## src/rtl/icache_dm_blocking_pkg.sv

```systemverilog
// Shared system definitions for the instruction-cache slice: address width,
// memory-bus command encoding, bus transaction tag, cache entry layout and
// cache controller states.
package icache_dm_blocking_pkg;

    localparam int XLEN = 32;

    typedef enum logic [1:0] {
        BUS_NONE  = 2'h0,
        BUS_LOAD  = 2'h1,
        BUS_STORE = 2'h2
    } BUS_COMMAND;

    typedef logic [3:0] MEM_TAG;

    // Widest tag any legal CACHE_LINES (>= 2) can need; narrower tags are
    // zero-extended into this field.
    localparam int ICACHE_TAG_W_MAX = XLEN - 4;

    typedef struct packed {
        logic [63:0]                 data;
        logic [ICACHE_TAG_W_MAX-1:0] tag;
        logic                        valid;
    } ICACHE_ENTRY;

    typedef enum logic [1:0] {
        IC_IDLE,
        IC_REQ,
        IC_WAIT
    } ICACHE_STATE;

endpackage

```

## src/rtl/icache_dm_blocking_mem.sv

```systemverilog
// icache_mem: CACHE_LINES-deep line storage for the direct-mapped icache.
// One combinational read port, one synchronous write port. Only the valid
// bits are cleared by reset; data and tag arrays are left uninitialised.
module icache_mem
    import icache_dm_blocking_pkg::*;
#(
    parameter int   CACHE_LINES = 32,
    localparam int  IDX_W       = $clog2(CACHE_LINES)
) (
    input  logic                        clock,
    input  logic                        reset,
    input  logic [IDX_W-1:0]            rd_idx,
    output ICACHE_ENTRY                 rd_entry,
    input  logic                        wr_en,
    input  logic [IDX_W-1:0]            wr_idx,
    input  logic [63:0]                 wr_data,
    input  logic [ICACHE_TAG_W_MAX-1:0] wr_tag
);

    logic [63:0]                 data_q [CACHE_LINES];
    logic [ICACHE_TAG_W_MAX-1:0] tag_q  [CACHE_LINES];
    logic [CACHE_LINES-1:0]      valid_q;

    // Valid bits: cleared on reset, set when a line is filled.
    always_ff @(posedge clock) begin
        if (reset) begin
            valid_q <= '0;
        end else if (wr_en) begin
            valid_q[wr_idx] <= 1'b1;
        end
    end

    // Data and tag arrays: written on fill only, never reset.
    always_ff @(posedge clock) begin
        if (wr_en) begin
            data_q[wr_idx] <= wr_data;
            tag_q[wr_idx]  <= wr_tag;
        end
    end

    // Read port returns current contents; a same-cycle write is seen next cycle.
    always_comb begin
        rd_entry.data  = data_q[rd_idx];
        rd_entry.tag   = tag_q[rd_idx];
        rd_entry.valid = valid_q[rd_idx];
    end

endmodule

```

## src/rtl/icache_dm_blocking.sv

```systemverilog
// icache_dm_blocking: direct-mapped, read-only, blocking instruction cache.
// Hits are answered combinationally; a miss issues one BUS_LOAD, waits for
// the matching tagged return and fills the line. One miss outstanding.
// Optional macro ICACHE_FILL_BYPASS_EN forwards the returning line to the
// fetch port in the fill cycle when fetch is asking for that line.
module icache_dm_blocking
    import icache_dm_blocking_pkg::*;
#(
    parameter int CACHE_LINES = 32
) (
    input  logic            clock,
    input  logic            reset,
    input  logic [XLEN-1:0] proc2Icache_addr,
    output logic [63:0]     Icache2proc_data,
    output logic            Icache2proc_data_valid,
    output logic [1:0]      proc2Imem_command,
    output logic [XLEN-1:0] proc2Imem_addr,
    input  logic [3:0]      Imem2proc_response,
    input  logic [63:0]     Imem2proc_data,
    input  logic [3:0]      Imem2proc_tag
);

    localparam int IDX_W = $clog2(CACHE_LINES);

    ICACHE_STATE                 state, state_n;
    logic [XLEN-1:0]             miss_addr, miss_addr_n;
    MEM_TAG                      pend_tag, pend_tag_n;
    BUS_COMMAND                  cmd;

    logic [IDX_W-1:0]            rd_idx, fill_idx;
    logic [ICACHE_TAG_W_MAX-1:0] rd_tag, fill_tag;
    ICACHE_ENTRY                 rd_entry;
    logic                        hit, fill, wr_en;
    logic                        unused_offset;

    assign unused_offset = ^proc2Icache_addr[2:0];

    assign rd_idx   = proc2Icache_addr[IDX_W+2:3];
    assign rd_tag   = ICACHE_TAG_W_MAX'(proc2Icache_addr[XLEN-1:IDX_W+3]);
    assign fill_idx = miss_addr[IDX_W+2:3];
    assign fill_tag = ICACHE_TAG_W_MAX'(miss_addr[XLEN-1:IDX_W+3]);

    assign hit   = rd_entry.valid && (rd_entry.tag == rd_tag);
    assign fill  = (state == IC_WAIT) && (pend_tag != '0) && (Imem2proc_tag == pend_tag);
    // A return arriving while reset is held must not touch the arrays.
    assign wr_en = fill && !reset;

    icache_mem #(
        .CACHE_LINES (CACHE_LINES)
    ) u_mem (
        .clock    (clock),
        .reset    (reset),
        .rd_idx   (rd_idx),
        .rd_entry (rd_entry),
        .wr_en    (wr_en),
        .wr_idx   (fill_idx),
        .wr_data  (Imem2proc_data),
        .wr_tag   (fill_tag)
    );

    // Controller state, latched miss line and outstanding bus tag.
    always_ff @(posedge clock) begin
        if (reset) begin
            state     <= IC_IDLE;
            miss_addr <= '0;
            pend_tag  <= '0;
        end else begin
            state     <= state_n;
            miss_addr <= miss_addr_n;
            pend_tag  <= pend_tag_n;
        end
    end

    // Next-state logic and bus command: new misses are only accepted in IDLE.
    always_comb begin
        state_n     = state;
        miss_addr_n = miss_addr;
        pend_tag_n  = pend_tag;
        cmd         = BUS_NONE;
        case (state)
            IC_IDLE: begin
                if (!hit) begin
                    miss_addr_n = {proc2Icache_addr[XLEN-1:3], 3'b000};
                    state_n     = IC_REQ;
                end
            end
            IC_REQ: begin
                cmd = BUS_LOAD;
                if (Imem2proc_response != '0) begin
                    pend_tag_n = Imem2proc_response;
                    state_n    = IC_WAIT;
                end
            end
            IC_WAIT: begin
                if (fill) begin
                    pend_tag_n = '0;
                    state_n    = IC_IDLE;
                end
            end
            default: state_n = IC_IDLE;
        endcase
    end

    // Fetch-side outputs and bus outputs, forced quiet while reset is held.
    always_comb begin
        Icache2proc_data       = rd_entry.data;
        Icache2proc_data_valid = hit;
`ifdef ICACHE_FILL_BYPASS_EN
        if (fill && (proc2Icache_addr[XLEN-1:3] == miss_addr[XLEN-1:3])) begin
            Icache2proc_data       = Imem2proc_data;
            Icache2proc_data_valid = 1'b1;
        end
`endif
        proc2Imem_command = cmd;
        proc2Imem_addr    = miss_addr;
        if (reset) begin
            Icache2proc_data_valid = 1'b0;
            proc2Imem_command      = BUS_NONE;
        end
    end

endmodule
```

## config.mk

```make
export PLATFORM = ihp-sg13g2
export DESIGN_NAME = icache_dm_blocking
export DESIGN_NICKNAME = d
export VERILOG_FILES = /design/src/rtl/icache_dm_blocking_pkg.sv /design/src/rtl/icache_dm_blocking_mem.sv /design/src/rtl/icache_dm_blocking.sv
export SDC_FILE = /design/constraint.sdc
export NUM_CORES = 2
export LEC_CHECK = 0
export BUFFER_PORTS_ARGS = -buffer_cell sg13g2_buf_2
export CELL_PAD_IN_SITES_DETAIL_PLACEMENT = 1
export CELL_PAD_IN_SITES_GLOBAL_PLACEMENT = 1
export CORE_ASPECT_RATIO = 1.4
export CORE_MARGIN = 20
export CORE_UTILIZATION = 50
export CTS_CLUSTER_DIAMETER = 40
export DETAILED_ROUTE_END_ITERATION = 8
export GPL_ROUTABILITY_DRIVEN = 0
export PLACE_DENSITY_LB_ADDON = 0.1
export SLEW_MARGIN = 20
export SYNTH_ARGS = -nofsm -noshare
export SYNTH_HDL_FRONTEND = slang
export SYNTH_HIERARCHICAL = 1
export SYNTH_SLANG_ARGS = --single-unit
export TNS_END_PERCENT = 50
```

## constraint.sdc

```tcl
create_clock -name clock -period 2.44 [get_ports clock]
set_clock_uncertainty 0.05 [all_clocks]
set_input_delay 0.122 -clock clock [delete_from_list [all_inputs] [get_ports clock]]
set_output_delay 0.122 -clock clock [all_outputs]
set_load 0.005 [all_outputs]
```

==> impl_metrics.csv <==
group,metric,value,unit
synth,yosysSeqAreaShare,55.9,%
drt,wl,660,mm
grt,grt_use_total,14.0,%
cts,htreeDepth,7,
die,num_io_pins,205,
synth,synth_top_area_cell,"dfrbpq_1",
grt,overflow,0,
timing,report.final.slew_viol_count,0,
drt,wl_per_cell,43.7,um
timing,setup_ws,-0.328,ns
synth,ys_ff_latch,3011,
synth,yosysTopAreaCellShare,55.9,%
grt,gr-usage-metal2,35.1,%
layout,nets,14769,
setup_path,crit_slowest_cell,"nor4_2",
power,powerDensity,428,nW/um^2
timing,hold_viol_final,0,
setup_path,worst-setup-path-type,"input port to output pin",
timing,slew_headroom,74.6,%
die,row_count,226,
grt,top_usage_layer,"Metal2",
cts,cts_tree,"built",
layout,layout-drive-gt1-share,15.1,%
run,cap_viol_max_count,0,
setup_path,start_kind,"input port",
cts,root_buffer,"buf_16",
cts,cts_num_sinks,3011,
setup_path,critPathCaptureType,"output pin",
outcome,status,"finished with violations",
timing,setup_viol,31,
die,core,524000,um^2
drt,drc_errors,0,
layout,area_delta_synth_final,25.9,%
cts,cts_buffers,656,
drt,vias,93230,
setup_path,worst-path-max-fanout,5,
power,p_leak,13400,nW
layout,register_area,148000,um^2
timing,finalSetupTns,-2.87,ns
setup_path,critPathMaxStageDelay,0.53,ns
layout,final_util,63.4,%
timing,max_slew.worst_pin.slew,0.637,ns
place,dp_hpwl,485,mm
outcome,violations,"max-fanout violations, negative setup slack",
setup_path,critical_path.most_common_cell,"buf_2",
grt,grt_pass1_vias,100976,
power,p_comb_share,3.7,%
power,swShare,16.3,%
timing,fmax,361,MHz
drt,detail-route-antenna-nets,0,
cts,clk_latency,0.52,ns
setup_path,cp.required,2.27,ns
synth,yosysUniqueCellTypes,37,
drt,vias_per_cell,6.17,
setup_path,crit_buf_inv,8,
die,initial_core_util,50.3,%
place,placed_area,289000,um^2
cts,clkSlewWorstSetupHoldPaths,0.02,ns
power,clkPwrFrac,48.7,%
grt,grtUsagemetal4,0.491,%
synth,yosys_most_used_dff,"dfrbpq_1",
timing,fin_crit_sh,113,%
layout,final_area,332000,um^2
worst_hold_path,hold_class,"input port to flip-flop",
drt,drtIter0Drc,5025,
grt,antenna_found_initial,22,
die,tap_cells,0,
synth,synth_area,264000,um^2
drt,drt_first_pass_iters,5,
timing,period_minus_slack,2.77,ns
power,switching_power,23.2,mW
layout,multi_input_area,96600,um^2
synth,syn_inst,9840,
setup_path,path_delay_family,"simple AND/OR/NAND/NOR gates",
power,peakVddDrop,16.5,mV
die,dieArea,588000,um^2
synth,synth.avg_cell_area,26.8,um^2
power,intPower,119,mW
timing,rsz0062_at_grt,"yes",
power,seqPwrFrac,47.5,%
timing,fanout_violations,8,
synth,ys_warn_count,4,
setup_path,crit_chain,"buf_2 -> buf_8 -> buf_2 -> buf_1 -> nand3b_1 -> buf_1 -> or2_1 -> o21ai_1 -> nor4_2 -> buf_4 -> xnor2_1 -> buf_2 -> nand4_1 -> nor3_2 -> and3_2 -> buf_8",
grt,use_metal3,21.5,%
setup_path,arrival,2.60,ns
place,port_buffers,197,
die,die_w,654,um
layout,nFillCells,27973,
grt,grt_max_degree,33,
die,die_y,900,um
cts,cts_buffer_depth,4,
synth,yosys-top-cells-area,"dfrbpq_1 (56%), mux2_1 (22%), mux4_1 (7.6%), buf_8 (3.5%), buf_16 (1.8%)",
grt,grt_pass1_wl,930,mm
==> state kept, by name, indices dropped and copies added, names as in the netlist <==
name            cells
u_mem/valid_q      32
proc2Imem_addr     29
pend_tag            4
u_mem/tag_q       896
state               2
u_mem/data_q     2048
==> layout by cell type, fill, tap and decap left out, types with 9 or more instances in the layout <==
cell type,Yosys,final
nand3_1,149,149
buf_2,64,635
inv_1,11,110
dfrbpq_1,3011,3001
dlygate4sd3_1,0,174
a21oi_1,41,36
nor2b_1,9,9
buf_4,189,224
nand2b_1,306,306
dfrbpq_2,0,10
and4_1,26,26
nor4_1,88,57
nor3_2,12,18
or2_1,121,121
xnor2_1,24,24
buf_8,390,389
mux4_1,529,529
inv_2,0,98
nand2_1,335,335
nor4_2,15,46
mux2_1,3172,3172
inv_4,0,39
buf_1,399,924
tiehi,2,3011
nor2_2,5,9
nor2_1,194,190
nand4_1,324,324
o21ai_1,200,200
or4_1,18,18
a22oi_1,62,62
nand3b_1,13,13
buf_16,102,809
==> layer usage <==
| layer | vias up | wire [um] |
|---|---|---|
| Metal2 | 45700 | 364000 |
| Metal4 | 28 | 16700 |
| Metal1 | 45890 | - |
| Metal3 | 1612 | 279000 |
| Metal5 | - | 187 |
==> cell usage after synthesis, types with 3 or more instances <==
library cell / n
and2_1: 9
nand4_1: 324
nor2b_1: 9
buf_2: 64
nor4_2: 15
nor3_2: 12
xnor2_1: 24
nand2b_1: 306
mux2_1: 3172
nor3_1: 10
nor2_1: 194
nor2_2: 5
inv_1: 11
buf_4: 189
a21oi_1: 41
nand3b_1: 13
a22oi_1: 62
or4_1: 18
mux4_1: 529
or2_1: 121
and4_1: 26
xor2_1: 3
o21ai_1: 200
nor4_1: 88
buf_8: 390
nand3_1: 149
nand2_1: 335
buf_16: 102
dfrbpq_1: 3011
buf_1: 399
==> path summary, 6_finish.rpt <==
kind | from | end | slack [ns] | cells past startpoint
setup reg to reg | u_mem/tag_q[11][23] | proc2Imem_addr[21] | -0.11 | 15
hold / removal | Imem2proc_data[28] | u_mem/data_q[22][28] | 0.19 | 3
hold reg to reg | u_mem/valid_q[14] | u_mem/valid_q[14] | 0.25 | 2
setup / recovery | proc2Icache_addr[3] | Icache2proc_data_valid | -0.33 | 16
==> logic make-up (layout without fill, tap and decap cells) <==
| kind of cell | after synthesis | count (layout) | share of synthesized area [%] |
|---|---|---|---|
| mux | 3701 | 3701 | 29.5 |
| xor+xnor | 27 | 27 | 0.149 |
| compound gates | 304 | 304 | 1.09 |
| simple gates | 1639 | 1639 | 5.78 |
| buf+inv | 1155 | 3402 | 7.62 |
| other cells | 3 | 3020 | 0.00825 |
| flops | 3011 | 3011 | 55.9 |
==> cell type report <==
| type | count | area share (%) |
|---|---|---|
| Tie cell | 3019 | 6.59 |
| Antenna cell | 1 | 0.00164 |
| Inverter | 11 | 0.0180 |
| Timing Repair Buffer | 2293 | 8.13 |
| Sequential cell | 3011 | 44.4 |
| Clock buffer | 862 | 11.3 |
| Multi-Input combinational cell | 5671 | 29.1 |
| Clock inverter | 236 | 0.504 |
==> power by group through the flow <==
stage | combinational (mW) | sequential, mW | clock (mW)
floorplan | 3.43 | 68.0 | 0
global placement | 4.82 | 68.1 | 0
detailed placement | 4.88 | 68.1 | 0
CTS | 5.15 | 67.6 | 69.3
global route | 5.75 | 67.6 | 71.4
finish | 5.33 | 67.6 | 69.3
==> worst register-to-register path, stage delays in order, from the launching register on <==
cell and delay (ns):
dfrbpq_1 0.19, mux4_1 0.17, or2_1 0.08, o21ai_1 0.07, nor4_2 0.53, buf_4 0.26
xnor2_1 0.12, buf_2 0.11, buf_8 0.07, nand4_1 0.13, buf_4 0.16, buf_8 0.10
buf_8 0.07, nor4_2 0.16, a21oi_1 0.10, o21ai_1 0.05
==> timing repair <==
action                                  4_1_cts  5_1_grt
hold buffers                                173        1
hold endpoints to repair                   1639        2
pin swaps                                    46       30
setup buffers                                36       17
endpoints found under the setup margin     1045     2074
gates resized for setup                     107      143
==> per-stage QoR <==
stage / total power [mW] / hold slack [ns] / setup slack (ns) / cells
after floorplan: 71.4 / 0.128 / 0.518 / 12856
after global placement: 73.0 / 0.230 / -1.00 / 13802
after detailed placement: 73.0 / 0.240 / -1.04 / 13803
after CTS: 142 / -0.00222 / -0.499 / 15095
after global routing: 145 / 0.00225 / -0.644 / 15103
final: 142 / 0.187 / -0.328 / 15104
Note: power is estimated with default switching activity, not from simulation.
